`config.mk`:
```
export PLATFORM = ihp-sg13g2
export DESIGN_NAME = div64_result_stage_flat
export DESIGN_NICKNAME = d
export VERILOG_FILES = /design/src/rtl/div64_result_if.sv /design/src/rtl/div64_result_stage.sv /design/src/flat_wrapper.sv
export SDC_FILE = /design/constraint.sdc
export NUM_CORES = 1
export LEC_CHECK = 0
export BUFFER_PORTS_ARGS = -buffer_cell sg13g2_buf_4
export CORE_ASPECT_RATIO = 0.6
export CORE_UTILIZATION = 50
export DETAILED_ROUTE_END_ITERATION = 8
export PLACE_DENSITY = 0.8
export SLEW_MARGIN = 40
export SYNTH_ARGS = -nofsm -noshare
export SYNTH_HDL_FRONTEND = slang
export SYNTH_SLANG_ARGS = --single-unit
```
`constraint.sdc`:
```
create_clock -name clk -period 2.2 [get_ports clk]
set_input_delay 0.22 -clock clk [delete_from_list [all_inputs] [get_ports clk]]
set_output_delay 0.22 -clock clk [all_outputs]
set_load 0.01 [all_outputs]
```
`src/rtl/div64_result_if.sv`:
```
// ---------------------------------------------------------------------------
// div64_result_if
// Handshake bundle between divider post-processing, the result stage and
// writeback.
//   flush                        pipeline kill toward the result stage
//   in_valid / in_ready          operand handshake (accept = valid & ready)
//   in_q, in_rem                 unsigned quotient / remainder magnitudes
//   in_op, in_word               funct3[1:0] op select, W (32-bit) variant
//   in_neg_q, in_neg_rem         sign fix-up requests
//   in_div_zero, in_overflow     override conditions
//   in_dividend, in_tag          original dividend, destination tag
//   out_valid / out_ready        result handshake (pop = valid & ready)
//   out_data, out_tag            head-of-buffer result and its tag
// Modports: slave = result stage, master = producer/consumer side.
// ---------------------------------------------------------------------------
interface div64_result_if #(
    parameter int TAG_W = 5
);
    logic             flush;
    logic             in_valid;
    logic             in_ready;
    logic [63:0]      in_q;
    logic [63:0]      in_rem;
    logic [1:0]       in_op;
    logic             in_word;
    logic             in_neg_q;
    logic             in_neg_rem;
    logic             in_div_zero;
    logic             in_overflow;
    logic [63:0]      in_dividend;
    logic [TAG_W-1:0] in_tag;
    logic             out_valid;
    logic             out_ready;
    logic [63:0]      out_data;
    logic [TAG_W-1:0] out_tag;

    modport slave (
        input  flush, in_valid, in_q, in_rem, in_op, in_word, in_neg_q,
               in_neg_rem, in_div_zero, in_overflow, in_dividend, in_tag,
               out_ready,
        output in_ready, out_valid, out_data, out_tag
    );

    modport master (
        output flush, in_valid, in_q, in_rem, in_op, in_word, in_neg_q,
               in_neg_rem, in_div_zero, in_overflow, in_dividend, in_tag,
               out_ready,
        input  in_ready, out_valid, out_data, out_tag
    );
endinterface

```
`src/rtl/div64_result_stage.sv`:
```
// ---------------------------------------------------------------------------
// div64_result_stage
// Final stage of the 64-bit radix-4 divider. Applies RISC-V sign fix-up, op
// select, divide-by-zero / overflow overrides and W sign-extension, then holds
// results in a 2-entry in-order output buffer toward writeback. Outputs come
// straight from registers, so there is no combinational in_* -> out_* path.
// Ports:
//   clk   clock
//   rst   synchronous reset, active-high (drops all entries like flush)
//   bus   div64_result_if.slave (flush, in_* handshake, out_* handshake)
// Configuration macro:
//   DIV_RES_PIPE_EN  when defined, the result is registered in one extra
//                    pending stage before the buffer write (latency 2);
//                    otherwise the compute feeds the buffer directly
//                    (latency 1).
// ---------------------------------------------------------------------------
module div64_result_stage #(
    parameter int TAG_W = 5
) (
    input logic            clk,
    input logic            rst,
    div64_result_if.slave  bus
);

    function automatic logic [63:0] sext_word(input logic [63:0] x);
        return {{32{x[31]}}, x[31:0]};
    endfunction

    // op[1] selects remainder; overrides take priority over the negated value
    function automatic logic [63:0] compute_result(
        input logic [63:0] q,
        input logic [63:0] rem,
        input logic [1:0]  op,
        input logic        word,
        input logic        neg_q,
        input logic        neg_rem,
        input logic        div_zero,
        input logic        overflow,
        input logic [63:0] dividend
    );
        logic [63:0] mag;
        logic        neg;
        logic [63:0] v;
        mag = op[1] ? rem : q;
        neg = op[1] ? neg_rem : neg_q;
        v   = neg ? (~mag + 64'd1) : mag;
        if (div_zero) begin
            v = op[1] ? dividend : {64{1'b1}};
        end else if (overflow) begin
            v = op[1] ? 64'd0 : dividend;
        end else begin
            v = v;
        end
        return word ? sext_word(v) : v;
    endfunction

    logic [1:0]       count_r;
    logic [1:0]       count_nxt_s;
    logic             out_valid_r;
    logic [63:0]      data0_r, data1_r;
    logic [TAG_W-1:0] tag0_r, tag1_r;

    logic             in_ready_s;
    logic             accept_s;
    logic             pop_s;
    logic [63:0]      result_s;
    logic             pending_s;
    logic             wr_en_s;
    logic [63:0]      wr_data_s;
    logic [TAG_W-1:0] wr_tag_s;

    // Credit check uses registered state only; buffered plus in-flight < 2
    always_comb begin
        in_ready_s = (({1'b0, count_r} + {2'b00, pending_s}) < 3'd2);
        accept_s   = bus.in_valid & in_ready_s;
        pop_s      = out_valid_r & bus.out_ready;
        result_s   = compute_result(bus.in_q, bus.in_rem, bus.in_op, bus.in_word,
                                    bus.in_neg_q, bus.in_neg_rem, bus.in_div_zero,
                                    bus.in_overflow, bus.in_dividend);
    end

`ifdef DIV_RES_PIPE_EN
    logic             pend_valid_r;
    logic [63:0]      pend_data_r;
    logic [TAG_W-1:0] pend_tag_r;

    // Pending compute stage; flush/reset kill the in-flight result
    always_ff @(posedge clk) begin
        if (rst || bus.flush) begin
            pend_valid_r <= 1'b0;
            pend_data_r  <= 64'd0;
            pend_tag_r   <= '0;
        end else begin
            pend_valid_r <= accept_s;
            if (accept_s) begin
                pend_data_r <= result_s;
                pend_tag_r  <= bus.in_tag;
            end else begin
                pend_data_r <= pend_data_r;
                pend_tag_r  <= pend_tag_r;
            end
        end
    end

    // Buffer write port is fed from the pending stage
    always_comb begin
        pending_s = pend_valid_r;
        wr_en_s   = pend_valid_r;
        wr_data_s = pend_data_r;
        wr_tag_s  = pend_tag_r;
    end
`else
    // Buffer write port is fed directly by the compute
    always_comb begin
        pending_s = 1'b0;
        wr_en_s   = accept_s;
        wr_data_s = result_s;
        wr_tag_s  = bus.in_tag;
    end
`endif

    // Next occupancy; a write never targets a full buffer unless it also pops
    always_comb begin
        count_nxt_s = count_r;
        case ({wr_en_s, pop_s})
            2'b10:   count_nxt_s = (count_r == 2'd2) ? count_r : count_r + 2'd1;
            2'b01:   count_nxt_s = count_r - 2'd1;
            default: count_nxt_s = count_r;
        endcase
    end

    // Shift-style 2-entry buffer: entry 0 is always the head
    always_ff @(posedge clk) begin
        if (rst) begin
            count_r     <= 2'd0;
            out_valid_r <= 1'b0;
            data0_r     <= 64'd0;
            data1_r     <= 64'd0;
            tag0_r      <= '0;
            tag1_r      <= '0;
        end else if (bus.flush) begin
            count_r     <= 2'd0;
            out_valid_r <= 1'b0;
        end else begin
            count_r     <= count_nxt_s;
            out_valid_r <= (count_nxt_s != 2'd0);
            case ({wr_en_s, pop_s})
                2'b10: begin
                    if (count_r == 2'd0) begin
                        data0_r <= wr_data_s;
                        tag0_r  <= wr_tag_s;
                    end else if (count_r == 2'd1) begin
                        data1_r <= wr_data_s;
                        tag1_r  <= wr_tag_s;
                    end else begin
                        data1_r <= data1_r;
                    end
                end
                2'b01: begin
                    data0_r <= data1_r;
                    tag0_r  <= tag1_r;
                end
                2'b11: begin
                    if (count_r == 2'd2) begin
                        data0_r <= data1_r;
                        tag0_r  <= tag1_r;
                        data1_r <= wr_data_s;
                        tag1_r  <= wr_tag_s;
                    end else begin
                        data0_r <= wr_data_s;
                        tag0_r  <= wr_tag_s;
                    end
                end
                default: begin
                    data0_r <= data0_r;
                end
            endcase
        end
    end

    assign bus.in_ready  = in_ready_s;
    assign bus.out_valid = out_valid_r;
    assign bus.out_data  = data0_r;
    assign bus.out_tag   = tag0_r;

endmodule

```
`src/flat_wrapper.sv`:
```
// flat-port wrapper written by rule: the top's interface ports become plain ports
module div64_result_stage_flat 
#(
    parameter int TAG_W = 5
)
  (clk, rst, bus_flush, bus_in_valid, bus_in_q, bus_in_rem, bus_in_op, bus_in_word, bus_in_neg_q, bus_in_neg_rem, bus_in_div_zero, bus_in_overflow, bus_in_dividend, bus_in_tag, bus_out_ready, bus_in_ready, bus_out_valid, bus_out_data, bus_out_tag);
  div64_result_if #(.TAG_W(TAG_W)) bus_i ();
  input logic clk;
  input logic rst;
  input wire logic [$bits(bus_i.flush)-1:0] bus_flush;
  input wire logic [$bits(bus_i.in_valid)-1:0] bus_in_valid;
  input wire logic [$bits(bus_i.in_q)-1:0] bus_in_q;
  input wire logic [$bits(bus_i.in_rem)-1:0] bus_in_rem;
  input wire logic [$bits(bus_i.in_op)-1:0] bus_in_op;
  input wire logic [$bits(bus_i.in_word)-1:0] bus_in_word;
  input wire logic [$bits(bus_i.in_neg_q)-1:0] bus_in_neg_q;
  input wire logic [$bits(bus_i.in_neg_rem)-1:0] bus_in_neg_rem;
  input wire logic [$bits(bus_i.in_div_zero)-1:0] bus_in_div_zero;
  input wire logic [$bits(bus_i.in_overflow)-1:0] bus_in_overflow;
  input wire logic [$bits(bus_i.in_dividend)-1:0] bus_in_dividend;
  input wire logic [$bits(bus_i.in_tag)-1:0] bus_in_tag;
  input wire logic [$bits(bus_i.out_ready)-1:0] bus_out_ready;
  output wire logic [$bits(bus_i.in_ready)-1:0] bus_in_ready;
  output wire logic [$bits(bus_i.out_valid)-1:0] bus_out_valid;
  output wire logic [$bits(bus_i.out_data)-1:0] bus_out_data;
  output wire logic [$bits(bus_i.out_tag)-1:0] bus_out_tag;
  assign bus_i.flush = bus_flush;
  assign bus_i.in_valid = bus_in_valid;
  assign bus_i.in_q = bus_in_q;
  assign bus_i.in_rem = bus_in_rem;
  assign bus_i.in_op = bus_in_op;
  assign bus_i.in_word = bus_in_word;
  assign bus_i.in_neg_q = bus_in_neg_q;
  assign bus_i.in_neg_rem = bus_in_neg_rem;
  assign bus_i.in_div_zero = bus_in_div_zero;
  assign bus_i.in_overflow = bus_in_overflow;
  assign bus_i.in_dividend = bus_in_dividend;
  assign bus_i.in_tag = bus_in_tag;
  assign bus_i.out_ready = bus_out_ready;
  assign bus_in_ready = bus_i.in_ready;
  assign bus_out_valid = bus_i.out_valid;
  assign bus_out_data = bus_i.out_data;
  assign bus_out_tag = bus_i.out_tag;
  div64_result_stage #(.TAG_W(TAG_W)) u_core (.clk(clk), .rst(rst), .bus(bus_i));
endmodule
```
`ihp-sg13g2_excerpts/config.mk`:
```
# From ihp-sg13g2/config.mk (excerpt)
# The design's config.mk overrides what is set with ?=.
export DONT_USE_CELLS += \
sg13g2_lgcp_1 \
sg13g2_sighold \
sg13g2_slgcp_1 \
sg13g2_dfrbp_2
export CORE_MARGIN ?= 17.5
export PLACE_DENSITY ?= 0.65
export MIN_ROUTING_LAYER    ?= Metal2
export MAX_ROUTING_LAYER    ?= Metal5
```
`ihp-sg13g2_excerpts/tech.lef`:
```
# From ihp-sg13g2/lef/sg13g2_tech.lef (excerpt)
LAYER Metal1
  TYPE ROUTING ;
  DIRECTION HORIZONTAL ;
  PITCH 0.42 ;
  WIDTH 0.16 ;
END Metal1
LAYER Metal2
  TYPE ROUTING ;
  DIRECTION VERTICAL ;
  PITCH 0.48 ;
  WIDTH 0.20 ;
END Metal2
LAYER Metal3
  TYPE ROUTING ;
  DIRECTION HORIZONTAL ;
  PITCH 0.42 ;
  WIDTH 0.20 ;
END Metal3
LAYER Metal4
  TYPE ROUTING ;
  DIRECTION VERTICAL ;
  PITCH 0.48 ;
  WIDTH 0.20 ;
END Metal4
LAYER Metal5
  TYPE ROUTING ;
  DIRECTION HORIZONTAL ;
  PITCH 0.42 ;
  WIDTH 0.20 ;
END Metal5
# From ihp-sg13g2/lef/sg13g2_stdcell.lef (excerpt)
SITE CoreSite
  CLASS CORE ;
  SIZE 0.48 BY 3.78 ;
END CoreSite
```
`ihp-sg13g2_excerpts/setRC.tcl`:
```
# From ihp-sg13g2/setRC.tcl (excerpt)
# Resistance in kohm and capacitance in pF, per um of wire. Final timing uses extracted values instead.
set_layer_rc -layer Metal2 -resistance 2.53519E-03 -capacitance 1.69121E-04
set_layer_rc -layer Metal3 -resistance 1.54329E-03 -capacitance 1.82832E-04
set_layer_rc -layer Metal4 -resistance 6.31424E-04 -capacitance 1.66454E-04
set_layer_rc -layer Metal5 -resistance 6.84051E-04 -capacitance 8.57431E-05
set_wire_rc -signal -resistance 2.07259E-03 -capacitance 1.73072E-04
set_wire_rc -clock -resistance 2.48603E-03 -capacitance 1.44812E-04
```
`ihp-sg13g2_excerpts/cells.lib`:
```
/* Excerpt of the cell library that the flow read, with its values unchanged. Cells: for some kinds
   of gate, the type with the most total area after synthesis of run 1. It also covers part of the
   worst setup path after layout of run 1. Some of that path's arcs have their delay table, with
   only the index points near the path's slews and loads. Where several tables fit an arc's edges,
   the slowest sets its delay; tables that set no delay on this path are left out. Other cells,
   attributes and tables are omitted. */
/* ihp-sg13g2/lib/sg13g2_stdcell_typ_1p20V_25C.lib */
library (sg13g2_stdcell_typ_1p20V_25C) {
  delay_model : table_lookup;
  capacitive_load_unit (1,pf);
  leakage_power_unit : "1pW";
  time_unit : "1ns";
  voltage_unit : "1V";
  input_threshold_pct_fall : 50;
  input_threshold_pct_rise : 50;
  nom_temperature : 25;
  nom_voltage : 1.2;
  output_threshold_pct_fall : 50;
  output_threshold_pct_rise : 50;
  slew_lower_threshold_pct_fall : 20;
  slew_lower_threshold_pct_rise : 20;
  slew_upper_threshold_pct_fall : 80;
  slew_upper_threshold_pct_rise : 80;
  operating_conditions (sg13g2_stdcell_typ_1p20V_25C) {
    process : 1;
    temperature : 25;
    voltage : 1.2;
  }
  lu_table_template (TIMING_DELAY_7x7ds1) {
    variable_1 : input_net_transition;
    variable_2 : total_output_net_capacitance;
  }
  cell (sg13g2_a21oi_1) {
    area : 9.072;
    cell_leakage_power : 114.477;
    pin (Y) {
      direction : "output";
      function : "!((A1*A2)+B1)";
    }
    pin (A1) {
      direction : "input";
      capacitance : 0.00301392;
      rise_capacitance : 0.00298592;
      fall_capacitance : 0.00304192;
    }
    pin (A2) {
      direction : "input";
      capacitance : 0.00304949;
      rise_capacitance : 0.00309582;
      fall_capacitance : 0.00300316;
    }
    pin (B1) {
      direction : "input";
      capacitance : 0.00287829;
      rise_capacitance : 0.0029488;
      fall_capacitance : 0.00280779;
    }
  }
  cell (sg13g2_a22oi_1) {
    area : 10.8486;
    pin (Y) {
      direction : "output";
      function : "!((A1*A2)+(B1*B2))";
      timing () {
        related_pin : "A2";
        timing_sense : negative_unate;
        timing_type : combinational;
        when : "(A1 * B1)";
        cell_fall (TIMING_DELAY_7x7ds1) {
          index_1 ("0.0186, 0.0966, 0.174");
          index_2 ("0.001, 0.0234");
          values ( \
            "0.0483823, 0.143352", \
            "0.0785711, 0.180684", \
            "0.0991092, 0.213344" \
          );
        }
      }
    }
    pin (A1) {
      direction : "input";
      capacitance : 0.00310361;
      rise_capacitance : 0.00308057;
      fall_capacitance : 0.00312665;
    }
    pin (A2) {
      direction : "input";
      capacitance : 0.00309569;
      rise_capacitance : 0.00314706;
      fall_capacitance : 0.00304433;
    }
    pin (B1) {
      direction : "input";
      capacitance : 0.00303787;
      rise_capacitance : 0.00317505;
      fall_capacitance : 0.0029007;
    }
    pin (B2) {
      direction : "input";
      capacitance : 0.00301539;
      rise_capacitance : 0.00307879;
      fall_capacitance : 0.002952;
    }
  }
  cell (sg13g2_buf_1) {
    area : 7.2576;
    pin (X) {
      direction : "output";
      function : "A";
      timing () {
        related_pin : "A";
        timing_sense : positive_unate;
        timing_type : combinational;
        cell_fall (TIMING_DELAY_7x7ds1) {
          index_1 ("0.0186, 0.0966");
          index_2 ("0.001, 0.0234, 0.039");
          values ( \
            "0.0526983, 0.107891, 0.142774", \
            "0.0854813, 0.142136, 0.177085" \
          );
        }
      }
    }
    pin (A) {
      direction : "input";
      capacitance : 0.00226339;
      rise_capacitance : 0.00229273;
      fall_capacitance : 0.00223405;
    }
  }
  cell (sg13g2_buf_4) {
    area : 14.5152;
    pin (X) {
      direction : "output";
      function : "A";
      timing () {
        related_pin : "A";
        timing_sense : positive_unate;
        timing_type : combinational;
        cell_rise (TIMING_DELAY_7x7ds1) {
          index_1 ("0.0186, 0.0966");
          index_2 ("0.001, 0.0936");
          values ( \
            "0.0708627, 0.146472", \
            "0.112562, 0.189354" \
          );
        }
      }
    }
    pin (A) {
      direction : "input";
      capacitance : 0.00370215;
      rise_capacitance : 0.0038592;
      fall_capacitance : 0.00354511;
    }
  }
  cell (sg13g2_dfrbpq_1) {
    area : 48.9888;
    cell_leakage_power : 510.516;
    pin (Q) {
      direction : "output";
      function : "IQ";
    }
    pin (CLK) {
      direction : "input";
      capacitance : 0.00276968;
      rise_capacitance : 0.00296935;
      fall_capacitance : 0.00253673;
    }
    pin (D) {
      direction : "input";
      capacitance : 0.00141962;
      rise_capacitance : 0.00140953;
      fall_capacitance : 0.00142972;
    }
    pin (RESET_B) {
      direction : "input";
      capacitance : 0.00508666;
      rise_capacitance : 0.00509659;
      fall_capacitance : 0.00507838;
    }
    ff (IQ,IQN) {
      clear : "RESET_B'";
      clocked_on : "CLK";
      next_state : "D";
    }
  }
  cell (sg13g2_nand2_1) {
    area : 7.2576;
    cell_leakage_power : 81.2456;
    pin (Y) {
      direction : "output";
      function : "!(A*B)";
    }
    pin (A) {
      direction : "input";
      capacitance : 0.00288593;
      rise_capacitance : 0.00292764;
      fall_capacitance : 0.00284422;
    }
    pin (B) {
      direction : "input";
      capacitance : 0.00297812;
      rise_capacitance : 0.00309603;
      fall_capacitance : 0.0028602;
    }
  }
  cell (sg13g2_nand4_1) {
    area : 10.8864;
    pin (Y) {
      direction : "output";
      function : "!(A*B*C*D)";
      timing () {
        related_pin : "C";
        timing_sense : negative_unate;
        timing_type : combinational;
        cell_fall (TIMING_DELAY_7x7ds1) {
          index_1 ("0.0186, 0.0966");
          index_2 ("0.001, 0.0234");
          values ( \
            "0.0791897, 0.257114", \
            "0.10484, 0.287102" \
          );
        }
      }
    }
    pin (A) {
      direction : "input";
      capacitance : 0.00287103;
      rise_capacitance : 0.00290247;
      fall_capacitance : 0.00283958;
    }
    pin (B) {
      direction : "input";
      capacitance : 0.00301034;
      rise_capacitance : 0.00310698;
      fall_capacitance : 0.00291369;
    }
    pin (C) {
      direction : "input";
      capacitance : 0.00302907;
      rise_capacitance : 0.00313842;
      fall_capacitance : 0.00291972;
    }
    pin (D) {
      direction : "input";
      capacitance : 0.00299934;
      rise_capacitance : 0.00312127;
      fall_capacitance : 0.00287742;
    }
  }
  cell (sg13g2_nor2_1) {
    area : 7.2576;
    cell_leakage_power : 82.9235;
    pin (Y) {
      direction : "output";
      function : "!(A+B)";
    }
    pin (A) {
      direction : "input";
      capacitance : 0.00304068;
      rise_capacitance : 0.00301218;
      fall_capacitance : 0.00306918;
    }
    pin (B) {
      direction : "input";
      capacitance : 0.00291906;
      rise_capacitance : 0.00299277;
      fall_capacitance : 0.00284534;
    }
  }
  cell (sg13g2_nor2b_1) {
    area : 9.072;
    pin (Y) {
      direction : "output";
      function : "!(A+!B_N)";
      timing () {
        related_pin : "B_N";
        timing_sense : positive_unate;
        timing_type : combinational;
        cell_rise (TIMING_DELAY_7x7ds1) {
          index_1 ("0.0966, 0.174, 0.3294");
          index_2 ("0.001, 0.0234");
          values ( \
            "0.105429, 0.236985", \
            "0.126989, 0.258726", \
            "0.15766, 0.290193" \
          );
        }
      }
    }
    pin (A) {
      direction : "input";
      capacitance : 0.00292348;
      rise_capacitance : 0.00299738;
      fall_capacitance : 0.00284958;
    }
    pin (B_N) {
      direction : "input";
      capacitance : 0.00226593;
      rise_capacitance : 0.00229613;
      fall_capacitance : 0.00223574;
    }
  }
  cell (sg13g2_o21ai_1) {
    area : 9.072;
    cell_leakage_power : 126.64;
    pin (Y) {
      direction : "output";
      function : "!((A1+A2)*B1)";
      timing () {
        related_pin : "A1";
        timing_sense : negative_unate;
        timing_type : combinational;
        cell_rise (TIMING_DELAY_7x7ds1) {
          index_1 ("0.0186, 0.0966, 0.174, 0.3294");
          index_2 ("0.001, 0.0234");
          values ( \
            "0.0668415, 0.223627", \
            "0.0953483, 0.256032", \
            "0.113884, 0.283765", \
            "0.14018, 0.334521" \
          );
        }
      }
    }
    pin (A1) {
      direction : "input";
      capacitance : 0.00337155;
      rise_capacitance : 0.00346418;
      fall_capacitance : 0.00327892;
    }
    pin (A2) {
      direction : "input";
      capacitance : 0.0033406;
      rise_capacitance : 0.00352754;
      fall_capacitance : 0.00315366;
    }
    pin (B1) {
      direction : "input";
      capacitance : 0.00320963;
      rise_capacitance : 0.00329962;
      fall_capacitance : 0.00311964;
    }
  }
}
```
# Yosys cells after proc, flatten, opt, wreduce, memory -nomap -nowiden
# Cells that the tools add are included.
[word_totals] in_bits=209 regBits=141 elab_cells=54
[classes] eq_ne=9 magnitude_cmp=1 n_reduce_logical=7 addsub=3 n_mux=24 n_bitwise=4
[ops] op="$mux W64" n=12
[ops] op="$pmux W64 S3" n=1
[ops] op="$pmux W64 S2" n=1
[ops] op="$add A64 B1 Y64 const B" n=1
[ops] op="$not A64 Y64" n=1
[ops] op="$mux W5" n=5
[ops] op="$pmux W5 S3" n=1
[ops] op="$pmux W5 S2" n=1
[ops] op="$eq A2 B2 Y1 const B" n=3
[ops] op="$ne A2 B1 Y1 const B" n=3
[ops] op="$reduce_and A5 Y1" n=1
[ops] op="$eq A2 B1 Y1 const B" n=2
[ops] op="$pmux W2 S2" n=1
[ops] op="$reduce_bool A2 Y1" n=2
[ops] op="$reduce_and A3 Y1" n=1
[ops] op="$reduce_bool A3 Y1" n=1
[ops] op="$add A2 B1 Y2 const B" n=1
[ops] op="$and A1 B1 Y1" n=2
[ops] op="$logic_not A2 Y1" n=1
[ops] op="$lt A2 B2 Y1 const B" n=1
[ops] op="$mux W2" n=1
[ops] op="$ne A2 B2 Y1 const B" n=1
[ops] op="$reduce_or A2 Y1" n=1
[ops] op="$sub A2 B1 Y2 const B" n=1
[ops] op="2 further kinds" n=2

# Logic depth before layout (Yosys ltp)
# Gate-level depths: netlist of run 1.
[depth] word_depth=10 depth_mapped=15

# Worst setup path before layout of run 1
# OpenSTA, ideal clock, no wires.
[synth_timing] path_kind="in2reg" from="in bus_in_op[1]" to="reg u_core.data0_r[62], in the netlist u_core.bus.out_data[62]" n_path_buf=6 t_required_ns=2.074 arrival_ns=1.710 setup_ns=0.126 stages=13 path_slack_ns=0.363 cell_sequence="buf_16 -> buf_16 -> buf_16 -> mux2_1 -> buf_2 -> or4_1 -> buf_2 -> or4_1 -> buf_1 -> nor3_1 -> mux2_1 -> a221oi_1 -> o21ai_1"
[synth_between] elab_chain_cells=9 word_cells_on_any_way=13 cone_classes="add/sub: 1; mux: 11; bitwise: 1"
[synth_lines] item="start, declared" line="flat_wrapper.sv:14" text="input wire logic [$bits(bus_i.in_op)-1:0] bus_in_op;"
[synth_lines] item="$mux W64" line="div64_result_stage.sv:44" text="mag = op[1] ? rem : q;"
[synth_lines] item="$not A64 Y64" line="div64_result_stage.sv:46" text="v = neg ? (~mag + 64'd1) : mag;"
[synth_lines] item="$add A64 B1 Y64" line="div64_result_stage.sv:46"
[synth_lines] item="$mux W64" line="div64_result_stage.sv:46"
[synth_lines] item="$mux W64" line="div64_result_stage.sv:49" text="end else if (overflow) begin"
[synth_lines] item="$mux W64 *" line="div64_result_stage.sv:47" text="if (div_zero) begin"
[synth_lines] item="$mux W64 *" line="div64_result_stage.sv:54" text="return word ? sext_word(v) : v;"
[synth_lines] item="$mux W64 (on tied branches)" line="div64_result_stage.sv:164, div64_result_stage.sv:149"
[synth_lines] item="$pmux W64 S3 *" line="div64_result_stage.sv:147" text="case ({wr_en_s, pop_s})"
[synth_lines] item="end signal, assigned" line="div64_result_stage.sv:150" text="data0_r <= wr_data_s;"
[synth_lines] item="end signal, assigned" line="div64_result_stage.sv:165" text="data0_r <= data1_r;"
[synth_lines] item="end signal, assigned" line="div64_result_stage.sv:170" text="data0_r <= wr_data_s;"
[synth_lines] item="end, declared" line="div64_result_stage.sv:60" text="logic [63:0] data0_r, data1_r;"
# Mark *: on every way between the ends. The rest lies on a longest branch, timed or not. The select of a mux whose other input is x is not followed.
# A chain may end at the register's enable or synchronous reset.

# Worst setup path after layout of run 1
[layout_timing] from="in bus_in_op[1]" to="reg u_core.data0_r[57], in the netlist u_core.bus.out_data[57]"
# Same word-level chain as after synthesis.

# The excerpt's cells in the synthesized netlist of run 1
[synth_cells_by_type] cell_type="dfrbpq_1" n=141 area_um2=6907.4
[synth_cells_by_type] cell_type="a21oi_1" n=215 area_um2=1950.5
[synth_cells_by_type] cell_type="o21ai_1" n=211 area_um2=1914.2
[synth_cells_by_type] cell_type="nor2_1" n=154 area_um2=1117.7
[synth_cells_by_type] cell_type="nand2_1" n=137 area_um2=994.3
[synth_cells_by_type] cell_type="buf_1" n=121 area_um2=878.2
[synth_cells_by_type] cell_type="a22oi_1" n=32 area_um2=347.2
[synth_cells_by_type] cell_type="nand4_1" n=29 area_um2=315.7
[synth_cells_by_type] cell_type="buf_4" n=19 area_um2=275.8
[synth_cells_by_type] cell_type="nor2b_1" n=28 area_um2=254.0
[synth_cells_by_type] cell_type="other types (28)" n=563 area_um2=6798.6
[synth_cells_by_type] cell_type="all cells" n=1650 area_um2=21753.4

# Cell delays on the worst setup path of the routed design of run 1
# Extracted parasitics: loads include the wires, and delays are computed at the effective capacitance, not at the whole load.
[layout_path_start] path_kind="in2reg" input_arrival_ns=0.2200
[layout_path_arcs] cell_type="buf_4" arc="A -> X" edge_in_out="rise -> rise" wire_delay_in_ns=0.0001 in_slew_ns=0.0003 output_load_pF=0.0431 cell_delay_ns=0.0951
[layout_path_arcs] cell_type="buf_2" arc="A -> X" edge_in_out="rise -> rise" wire_delay_in_ns=0.0003 in_slew_ns=0.0570 output_load_pF=0.0448 cell_delay_ns=0.1417
[layout_path_arcs] cell_type="buf_1" arc="A -> X" edge_in_out="rise -> rise" wire_delay_in_ns=0.0006 in_slew_ns=0.1000 output_load_pF=0.0258 cell_delay_ns=0.1570
[layout_path_arcs] cell_type="nor2b_1" arc="B_N -> Y" edge_in_out="rise -> rise" wire_delay_in_ns=0.0002 in_slew_ns=0.1116 output_load_pF=0.0046 cell_delay_ns=0.1308
[layout_path_arcs] cell_type="a22oi_1" arc="A2 -> Y" edge_in_out="rise -> fall" wire_delay_in_ns=0.0000 in_slew_ns=0.0558 output_load_pF=0.0098 cell_delay_ns=0.1015
[layout_path_arcs] cell_type="nor3_1" arc="B -> Y" edge_in_out="fall -> rise" wire_delay_in_ns=0.0001 in_slew_ns=0.0828 output_load_pF=0.0033 cell_delay_ns=0.1128
[layout_path_arcs] cell_type="buf_2" arc="A -> X" edge_in_out="rise -> rise" wire_delay_in_ns=0.0000 in_slew_ns=0.0928 output_load_pF=0.0298 cell_delay_ns=0.1363
[layout_path_arcs] cell_type="nand4_1" arc="C -> Y" edge_in_out="rise -> fall" wire_delay_in_ns=0.0005 in_slew_ns=0.0713 output_load_pF=0.0062 cell_delay_ns=0.1388
[layout_path_arcs] cell_type="buf_4" arc="A -> X" edge_in_out="fall -> fall" wire_delay_in_ns=0.0001 in_slew_ns=0.1136 output_load_pF=0.0467 cell_delay_ns=0.1367
[layout_path_arcs] cell_type="buf_1" arc="A -> X" edge_in_out="fall -> fall" wire_delay_in_ns=0.0021 in_slew_ns=0.0515 output_load_pF=0.0070 cell_delay_ns=0.0814
[layout_path_arcs] cell_type="buf_1" arc="A -> X" edge_in_out="fall -> fall" wire_delay_in_ns=0.0000 in_slew_ns=0.0316 output_load_pF=0.0140 cell_delay_ns=0.0901
[layout_path_arcs] cell_type="buf_1" arc="A -> X" edge_in_out="fall -> fall" wire_delay_in_ns=0.0002 in_slew_ns=0.0517 output_load_pF=0.0373 cell_delay_ns=0.1534
[layout_path_arcs] cell_type="o21ai_1" arc="A1 -> Y" edge_in_out="fall -> rise" wire_delay_in_ns=0.0002 in_slew_ns=0.1207 output_load_pF=0.0039 cell_delay_ns=0.1224
[layout_path_arcs] cell_type="nand4_1" arc="D -> Y" edge_in_out="rise -> fall" wire_delay_in_ns=0.0000 in_slew_ns=0.0820 output_load_pF=0.0118 cell_delay_ns=0.1909
[layout_path_arcs] cell_type="nor2_1" arc="B -> Y" edge_in_out="fall -> rise" wire_delay_in_ns=0.0002 in_slew_ns=0.1607 output_load_pF=0.0055 cell_delay_ns=0.1010
[layout_path_arcs] cell_type="o21ai_1" arc="A1 -> Y" edge_in_out="rise -> fall" wire_delay_in_ns=0.0000 in_slew_ns=0.0844 output_load_pF=0.0021 cell_delay_ns=0.0740
[layout_path_end] arrival_ns=2.1886 t_required_ns=2.4515 path_slack_ns=0.2629

==> results of run 1 <==
==> cell usage after synthesis (12+ instances only) <==
cell type	number
buf_8	13
a21o_1	45
nand2_1	137
a221oi_1	30
and2_1	43
buf_2	29
a21oi_1	215
nand2b_1	14
nor3_1	78
nand4_1	29
xnor2_1	26
nor2b_1	28
inv_1	21
o21ai_1	211
buf_1	121
dfrbpq_1	141
nor3_2	12
mux2_1	53
buf_4	19
nor2_1	154
or2_1	40
nor4_1	17
or3_1	16
a22oi_1	32
nand3_1	70
or4_1	13
==> registers in the layout, indices dropped and copies added, names as in the netlist <==
register              flops
u_core.bus.out_valid      1
u_core.count_r            2
u_core.tag1_r             5
u_core.bus.out_tag        5
u_core.data1_r           64
u_core.bus.out_data      64
==> power by group <==
group	total [mW]	internal, mW	switching (mW)
Sequential	3.70	3.64	0.0556
Combinational	1.45	0.641	0.810
Clock	3.15	2.17	0.974
==> what timing repair did <==
action / CTS / global route
hold buffers: 1 / 1
setup endpoints to repair: 0 / 0
hold endpoints to repair: 1 / 1
==> stage by stage <==
stage                     cells  cell area (um^2)  util, %
after floorplan            1790             22800        -
after global placement     2150             27000     63.3
after detailed placement   2151             27000     63.3
after CTS                  2214             28600     67.0
after global routing       2215             28600     67.1
final                      2215             28600     67.1
==> final timing paths <==
kind                                              from                              endpoint  slack [ns]  cells after the start
hold reg to reg   u_core.bus.out_data[57]$_SDFFE_PP0P_  u_core.bus.out_data[57]$_SDFFE_PP0P_        0.29                      2
setup / recovery                          bus_in_op[1]  u_core.bus.out_data[57]$_SDFFE_PP0P_        0.26                     16
setup reg to reg          u_core.count_r[1]$_SDFF_PP0_   u_core.bus.out_data[7]$_SDFFE_PP0P_        0.48                      9
hold / removal                           bus_in_tag[0]         u_core.tag1_r[0]$_SDFFE_PP0P_        0.04                      3
==> per-layer routing <==
layer,wire length [um],up-vias,track usage [%]
Metal5,83,-,0
Metal1,-,6929,-
Metal4,4610,19,0.793
Metal3,29600,759,22.7
Metal2,31200,6610,33.9
==> final cells by class <==
class | count | area share [%]
Clock inverter | 13 | 0.247
Sequential cell | 141 | 24.1
Timing Repair Buffer | 549 | 21.6
Clock buffer | 49 | 5.25
Tie cell | 141 | 3.57
Inverter | 22 | 0.437
Multi-Input combinational cell | 1300 | 44.7
==> cells by family after synthesis <==
family                 synth area share (%)
AND/OR/NAND/NOR                        28.2
AO/OA/AOI/OAI                          24.1
buffers and inverters                  9.33
flip-flops                             31.8
multiplexers                           4.42
XOR/XNOR                               2.14
other                                0.0334
==> worst min-delay path, cell delays in order <==
cell,delay (ns)
buf_4,0.06
nand2_1,0.03
a21oi_1,0.05
==> results.sh, run 1 <==
export IMPL_status="finished with violations"
export IMPL_violations="max-fanout violations"
export IMPL_finalWorstPathRequiredPeriod_ns=1.94
export IMPL_fp_coreArea_mm2=0.0427
export IMPL_clk_pin_slew_ns=0.03
export IMPL_cts_resized_gates=0
export IMPL_antenna_left=0
export IMPL_worst_setup_path_start_kind="input port"
export IMPL_die_w_um=304
export IMPL_synth_warnings=1
export IMPL_slowest_stage="nand4_1"
export IMPL_clkSinkCount=141
export IMPL_ys_ff_latch=141
export IMPL_setup_violations=0
export IMPL_seq_area_frac_synth_pct=31.8
export IMPL_vias=14300
export IMPL_grt_max_degree=17
export IMPL_drtIter0Drc=1238
export IMPL_fin_crit_sh_pct=88.1
export IMPL_htree_levels=5
export IMPL_path_class="in -> reg"
export IMPL_area_delta_synth_final_pct=31.6
export IMPL_dp_hpwl_mm=54.9
export IMPL_num_rows=42
export IMPL_post_place_ws_ns=-0.0894
export IMPL_p_total_mw=8.30
export IMPL_required_ns=2.45
export IMPL_die_h_um=197
export IMPL_grt_ovfl_total=0
export IMPL_clock_path_buffers=3
export IMPL_arrival_ns=2.19
export IMPL_multi_input_area_mm2=0.0128
export IMPL_nWellTaps=0
export IMPL_final_setup_tns_ns=0
export IMPL_final_common_cell="buf_4"
export IMPL_io_pins=280
export IMPL_cts_tree="built"
export IMPL_synth_top_cells_by_area="dfrbpq_1 (32%), a21oi_1 (9.0%), o21ai_1 (8.8%), nor2_1 (5.1%), nand2_1 (4.6%)"
export IMPL_synth_area_mm2=0.0218
export IMPL_maxSlewViolCount=0
export IMPL_synth_area_per_cell_um2=13.2
export IMPL_final_setup_skew_ns=0.00600
export IMPL_critPathBufInv=8
export IMPL_final_hold_viol_count=0
export IMPL_cp_max_fo=8
export IMPL_path_cells="buf_4 > buf_2 > buf_1 > nor2b_1 > a22oi_1 > nor3_1 > buf_2 > nand4_1 > buf_4 > buf_1 > buf_1 > buf_1 > o21ai_1 > nand4_1 > nor2_1 > o21ai_1"
export IMPL_drc=0
export IMPL_postCtsSetupBuffers=0
export IMPL_layout_drive_gt1_share_pct=17.5
export IMPL_fill_cells=2196
export IMPL_p_leak_nw=1070
export IMPL_hold_path_class="in -> reg"
export IMPL_mostFrequentLayoutCells="buf_4 (285), buf_1 (237), a21oi_1 (215)"
export IMPL_powerDensity_mw_per_mm2=290
export IMPL_avgRoutedWirePerCell_um=29.6
export IMPL_endpoint_kind="flop"
export IMPL_max_freq_mhz=516
export IMPL_dieArea_mm2=0.0598
export IMPL_relSlewSlack_pct=80.8
export IMPL_synth_ff_type="dfrbpq_1"
export IMPL_drv_fanout=1
export IMPL_synth_cells=1650
export IMPL_setup_ws_ns=0.263
export IMPL_cap_viol_max_count=0
export IMPL_wirelength_mm=65.6
export IMPL_clock_latency_ns=0.37
export IMPL_track_usage_pct=14.0
export IMPL_start_util_pct=51.0
export IMPL_grt_pass1_vias=13800
export IMPL_routed_via_density=6.46
export IMPL_crit_path_frequent_cell="buf_1"
export IMPL_irDropWorstVdd_mv=25.2
export IMPL_dr_pass1_iters=5
export IMPL_cpPeakStageDelay_ns=0.19
export IMPL_nNetsFinal=2413
export IMPL_critical_path_top_delay_family="buffers and inverters"
export IMPL_synth_top_cell_area_share_pct=31.8
export IMPL_grt_pass1_wl_mm=98.3
export IMPL_antenna_cells=0
export IMPL_synthDistinctLibCells=38
export IMPL_synth_area_leader_cell="dfrbpq_1"
export IMPL_tightestPinTransition_ns=0.482
export IMPL_rsz0062_at_grt="no"
export IMPL_port_buffers=278
export IMPL_numCtsBuffers=49
export IMPL_seqCellArea_mm2=0.00691
export IMPL_gp_congestion=0.589
export IMPL_hold_ws_ns=0.0360
export IMPL_antenna_found_initial=0
export IMPL_clock_root_buffer="buf_8"
No activity file was read; power rests on OpenSTA's default activity.
==> inputs of run 2 (changes only) <==
--- a/config.mk
+++ b/config.mk
@@ -9,6 +9,7 @@
 export CORE_ASPECT_RATIO = 0.6
 export CORE_UTILIZATION = 50
 export DETAILED_ROUTE_END_ITERATION = 8
+export MAX_ROUTING_LAYER = Metal4
 export PLACE_DENSITY = 0.8
 export SLEW_MARGIN = 40
 export SYNTH_ARGS = -nofsm -noshare
==> results.sh, run 2 (synthesis gave the netlist of run 1 again) <==
export IMPL_status="finished with violations"
export IMPL_violations="max-fanout violations"
export IMPL_io_pins=280
export IMPL_antenna_found_initial=0
export IMPL_cts_tree="built"
export IMPL_drc=0
export IMPL_start_util_pct=51.0
export IMPL_dieArea_mm2=0.0598
export IMPL_dpl_cell_count=2151
export IMPL_arrival_ns=2.23
export IMPL_die_h_um=197
export IMPL_cts_resized_gates=0
export IMPL_clock_latency_ns=0.37
export IMPL_routed_via_density=6.45
export IMPL_relSlewSlack_pct=81.4
export IMPL_numCtsBuffers=49
export IMPL_hold_path_class="in -> reg"
export IMPL_clk_pin_slew_ns=0.03
export IMPL_grt_max_degree=17
export IMPL_hold_ws_ns=0.0322
export IMPL_post_place_ws_ns=-0.0894
export IMPL_nWellTaps=0
export IMPL_setup_ws_ns=0.226
export IMPL_irDropWorstVdd_mv=25.1
export IMPL_required_ns=2.45
export IMPL_track_usage_pct=19.5
export IMPL_max_freq_mhz=506
export IMPL_setup_violations=0
export IMPL_final_setup_tns_ns=0
export IMPL_fin_util_pct=67.1
export IMPL_final_common_cell="buf_4"
export IMPL_grt_pass1_wl_mm=98.6
export IMPL_clock_root_buffer="buf_8"
export IMPL_mostFrequentLayoutCells="buf_4 (285), buf_1 (237), a21oi_1 (215)"
export IMPL_powerDensity_mw_per_mm2=290
export IMPL_avgRoutedWirePerCell_um=29.6
export IMPL_ctsHoldBuffers=1
export IMPL_stdcell_area_mm2=0.0286
export IMPL_dp_hpwl_mm=54.9
export IMPL_path_class="in -> reg"
export IMPL_vias=14300
export IMPL_postCtsSetupBuffers=0
export IMPL_antenna_cells=0
export IMPL_worst_setup_path_start_kind="input port"
export IMPL_endpoint_kind="flop"
export IMPL_htree_levels=5
export IMPL_dr_pass1_iters=5
export IMPL_area_delta_synth_final_pct=31.6
export IMPL_num_rows=42
export IMPL_cap_viol_max_count=0
export IMPL_antenna_left=0
export IMPL_rsz0062_at_grt="no"
export IMPL_cp_max_fo=8
export IMPL_maxSlewViolCount=0
export IMPL_final_hold_viol_count=0
export IMPL_fp_coreArea_mm2=0.0427
export IMPL_gp_congestion=0.739
export IMPL_fill_cells=2196
export IMPL_clkSinkCount=141
export IMPL_nNetsFinal=2413
export IMPL_grt_ovfl_total=0
export IMPL_final_setup_skew_ns=0.00679
export IMPL_grt_pass1_vias=13800
export IMPL_layout_drive_gt1_share_pct=17.5
export IMPL_port_buffers=278
export IMPL_instances_no_fill=2215
export IMPL_p_total_mw=8.30
export IMPL_clock_path_buffers=3
export IMPL_drv_fanout=1
export IMPL_wirelength_mm=65.5
export IMPL_drtIter0Drc=1268
export IMPL_dpl_cell_area_mm2=0.0270
export IMPL_tightestPinTransition_ns=0.465
export IMPL_die_w_um=304
export IMPL_fin_crit_sh_pct=89.7
export IMPL_p_leak_nw=1070
export IMPL_finalWorstPathRequiredPeriod_ns=1.97
==> run 2: cell counts in the layout (fill, tap and decap cells not counted) <==
No cell type changed its count.
==> run 2: worst paths after layout <==
path	startpoint	endpoint	slack, ns	cells past startpoint
max	bus_in_op[1]	u_core.bus.out_data[57]$_SDFFE_PP0P_	0.23	16
min	bus_in_tag[0]	u_core.tag1_r[0]$_SDFFE_PP0P_	0.03	3
max reg2reg	u_core.count_r[1]$_SDFF_PP0_	u_core.bus.out_data[7]$_SDFFE_PP0P_	0.46	9
min reg2reg	u_core.bus.out_data[57]$_SDFFE_PP0P_	u_core.bus.out_data[57]$_SDFFE_PP0P_	0.29	2
==> run 2: layout make-up <==
cell class | count | area (um^2) | area share [%]
multi-input cells | 1300 | 12800 | 44.7
inverters | 22 | 125 | 0.437
flip-flops and latches | 141 | 6910 | 24.1
tie cells | 141 | 1020 | 3.57
clock buffers | 49 | 1500 | 5.25
repair buffers | 549 | 6190 | 21.6
clock inverters | 13 | 70.8 | 0.247
==> run 2: where the power goes <==
group	internal, mW	switching (mW)
Clock	2.17	0.974
Sequential	3.64	0.0548
Combinational	0.641	0.811
Total	6.46	1.84
==> run 2: per-layer routing <==
metal   GRT usage [%]  vias to the layer above  wire length [um]
Metal5              -                        -                 0
Metal4          0.857                        0              4500
Metal3           22.7                      735             29600
Metal2           33.9                     6610             31400
Metal1              -                     6937                 -
==> run 2: critical path: stages <==
cell and delay, ns:
buf_4 0.10, buf_2 0.14, buf_1 0.16, nor2b_1 0.13, a22oi_1 0.10, nor3_1 0.11
buf_2 0.14, nand4_1 0.15, buf_4 0.14, buf_1 0.08, buf_1 0.09, buf_1 0.16
o21ai_1 0.13, nand4_1 0.20, nor2_1 0.10, o21ai_1 0.07
==> inputs of run 3 (changes only) <==
--- a/config.mk
+++ b/config.mk
@@ -5,12 +5,13 @@
 export SDC_FILE = /design/constraint.sdc
 export NUM_CORES = 1
 export LEC_CHECK = 0
+export ABC_AREA = 1
 export BUFFER_PORTS_ARGS = -buffer_cell sg13g2_buf_4
 export CORE_ASPECT_RATIO = 0.6
 export CORE_UTILIZATION = 50
 export DETAILED_ROUTE_END_ITERATION = 8
 export MAX_ROUTING_LAYER = Metal4
-export PLACE_DENSITY = 0.8
+export PLACE_DENSITY = 0.81
 export SLEW_MARGIN = 40
 export SYNTH_ARGS = -nofsm -noshare
 export SYNTH_HDL_FRONTEND = slang
==> results.sh, run 3 <==
export IMPL_critPathBufInv=5
export IMPL_dp_hpwl_mm=45.7
export IMPL_powerDensity_mw_per_mm2=294
export IMPL_clock_latency_ns=0.37
export IMPL_synth_area_leader_cell="dfrbpq_1"
export IMPL_fin_util_pct=75.0
export IMPL_tightestPinTransition_ns=0.233
export IMPL_htree_levels=5
export IMPL_antenna_left=0
export IMPL_clk_pin_slew_ns=0.03
export IMPL_layout_drive_gt1_share_pct=18.2
export IMPL_instances_no_fill=2289
export IMPL_grt_max_degree=17
export IMPL_routed_via_density=5.58
export IMPL_avgRoutedWirePerCell_um=24.1
export IMPL_sw_frac_of_total_pct=21.1
export IMPL_path_class="in -> reg"
export IMPL_synth_top_cell_area_share_pct=36.1
export IMPL_track_usage_pct=18.5
export IMPL_vias=12800
export IMPL_maxSlewViolCount=0
export IMPL_yosysMostFrequentCell="a21oi_1"
export IMPL_final_common_cell="buf_1"
export IMPL_setup_violations=0
export IMPL_seqPwrFrac_pct=44.9
export IMPL_reg2reg_from="u_core.count_r[1]$_SDFF_PP0_"
export IMPL_io_pins=280
export IMPL_area_delta_synth_final_pct=45.5
export IMPL_dr_pass1_iters=5
export IMPL_p_leak_nw=795
export IMPL_drv_fanout=1
export IMPL_grt_ovfl_total=0
export IMPL_stdcell_area_mm2=0.0279
export IMPL_die_w_um=288
export IMPL_final_setup_tns_ns=0
export IMPL_worst_setup_path_start_kind="input port"
export IMPL_num_rows=39
export IMPL_p_comb_share_pct=16.8
export IMPL_seq_area_frac_synth_pct=36.1
export IMPL_max_freq_mhz=471
export IMPL_crit_path_frequent_cell="nand3_1"
export IMPL_hold_path_class="in -> reg"
export IMPL_post_place_ws_ns=-0.382
export IMPL_gp_congestion=0.715
export IMPL_synth_area_mm2=0.0192
export IMPL_hold_ws_ns=0.0440
export IMPL_reg2reg_to="u_core.bus.out_data[44]$_SDFFE_PP0P_"
export IMPL_final_setup_skew_ns=0.00841
export IMPL_rsz0062_at_grt="yes"
export IMPL_slowest_stage="nand4_1"
export IMPL_synth_top_cells_by_area="dfrbpq_1 (36%), a21oi_1 (12%), o21ai_1 (11%), nand2_1 (7.1%), nand2b_1 (6.4%)"
export IMPL_synth_warnings=1
export IMPL_cap_viol_max_count=0
export IMPL_endpoint_kind="flop"
export IMPL_critical_path_top_delay_family="simple AND/OR/NAND/NOR gates"
export IMPL_relSlewSlack_pct=90.7
export IMPL_p_total_mw=8.19
export IMPL_min_to="u_core.tag1_r[0]$_SDFFE_PP0P_"
export IMPL_power_frac_clock_pct=38.3
export IMPL_synth_ff_type="dfrbpq_1"
export IMPL_drc=0
export IMPL_fp_coreArea_mm2=0.0371
export IMPL_p_sw_mw=1.73
export IMPL_clock_root_buffer="buf_8"
export IMPL_final_hold_viol_count=0
export IMPL_dpl_cell_count=2215
export IMPL_min_path_cells=3
export IMPL_setup_ws_ns=0.0766
export IMPL_reg2reg_depth=11
export IMPL_clkSinkCount=141
export IMPL_antenna_cells=0
export IMPL_port_buffers=278
export IMPL_path_cells="buf_16 > buf_16 > buf_8 > buf_8 > nor2_1 > nand2b_1 > nand2_2 > nor3_2 > nand3_1 > nand3b_1 > nor2_2 > nand3_1 > nor2_2 > buf_2 > nand4_1 > nand3_1 > nand2_1 > o21ai_1 > nand3_1 > nand3_1 > nand2b_1 > a21oi_1"
export IMPL_synthDistinctLibCells=31
export IMPL_dieArea_mm2=0.0537
export IMPL_dpl_cell_area_mm2=0.0260
export IMPL_numCtsBuffers=49
export IMPL_p_int_mw=6.46
export IMPL_die_h_um=187
export IMPL_fin_crit_sh_pct=96.5
export IMPL_synth_cells=1569
export IMPL_mostFrequentLayoutCells="buf_1 (322), buf_4 (280), a21oi_1 (261)"
export IMPL_synth_area_per_cell_um2=12.2
export IMPL_holdCritStartpoint="bus_in_tag[0]"
export IMPL_start_util_pct=51.6
export IMPL_cts_tree="built"
export IMPL_grt_pass1_vias=12600
export IMPL_grt_pass1_wl_mm=84.5
export IMPL_nNetsFinal=2487
export IMPL_clock_path_buffers=3
export IMPL_ys_ff_latch=141
export IMPL_nWellTaps=0
export IMPL_antenna_found_initial=0
export IMPL_irDropWorstVdd_mv=7.58
export IMPL_drtIter0Drc=1102
export IMPL_violations="max-fanout violations"
export IMPL_finalWorstPathRequiredPeriod_ns=2.12
export IMPL_status="finished with violations"
export IMPL_wirelength_mm=55.2
export IMPL_cpPeakStageDelay_ns=0.17
export IMPL_required_ns=2.44
export IMPL_synth_common_cells="a21oi_1 (262), o21ai_1 (231), nand2_1 (187)"
export IMPL_arrival_ns=2.36
export IMPL_regToRegSetupSlack_ns=0.56
export IMPL_cp_max_fo=8
[run 3: cell types whose count changed in the layout (fill, tap and decap cells not counted), sizes merged, moves of 60 or more]
cell / previous run / this run
nor3: 90 / 13
nand2b: 15 / 140
buf: 596 / 688
nand2: 137 / 197
inv: 35 / 173
nor2: 157 / 86
[run 3: power groups by stage]
stage | logic (mW) | clock network, mW | registers [mW]
global placement | 1.28 | 0 | 3.70
floorplan | 0.667 | 0 | 3.71
global route | 1.51 | 3.27 | 3.69
CTS | 1.33 | 3.15 | 3.68
detailed placement | 1.32 | 0 | 3.70
finish | 1.37 | 3.14 | 3.68
[run 3: area by class of cell]
| type | instances | area [um^2] |
|---|---|---|
| repair buffers | 639 | 7030 |
| tie cells | 141 | 1020 |
| fillers | 1724 | 9280 |
| clock inverters | 13 | 70.8 |
| flip-flops and latches | 141 | 6910 |
| inverters | 160 | 904 |
| clock buffers | 49 | 1500 |
| multi-input cells | 1146 | 10400 |
[run 3: layer usage]
metal	part of all wire, %	GRT usage, %	routed length, um
Metal2	53	34.4	29200
Metal3	42	19.9	23200
Metal4	5.2	0.661	2850
Metal5	0	-	0
[run 3: how the worst max path moves through the flow]
stage                 start                                   end  slack, ns  cells after the start
3_5_place_dp   bus_in_op[1]  u_core.bus.out_data[60]$_SDFFE_PP0P_      -0.38                     22
3_3_place_gp   bus_in_op[1]  u_core.bus.out_data[60]$_SDFFE_PP0P_      -0.20                     22
4_1_cts        bus_in_op[1]  u_core.bus.out_data[60]$_SDFFE_PP0P_      0.007                     22
5_1_grt        bus_in_op[1]  u_core.bus.out_data[47]$_SDFFE_PP0P_      -0.09                     22
2_1_floorplan  bus_in_op[1]  u_core.bus.out_data[60]$_SDFFE_PP0P_       0.06                     25
6_report       bus_in_op[1]  u_core.bus.out_data[47]$_SDFFE_PP0P_       0.08                     22
[run 3: cells by family after synthesis]
kind of cell | share of synthesized area (%)
XOR/XNOR | 0.758
AND/OR/NAND/NOR | 25.4
buffers and inverters | 9.87
other | 0.0379
flip-flops | 36.1
AO/OA/AOI/OAI | 27.9
[run 3: worst reg2reg max path: stages, from the launching register on]
cell	delay, ns
dfrbpq_1	0.18
inv_1	0.05
nand2_1	0.09
inv_1	0.06
nand2_1	0.05
a21oi_1	0.10
buf_1	0.24
buf_1	0.23
buf_1	0.23
o21ai_1	0.08
a21o_1	0.13
a21oi_1	0.07
[run 3: timing repair]
action,in CTS,in global routing
endpoints found under the setup margin,1,65
hold buffers,0,0
pin swaps,1,19
setup buffers,1,11
gates cloned,0,0
gates resized for setup,0,40
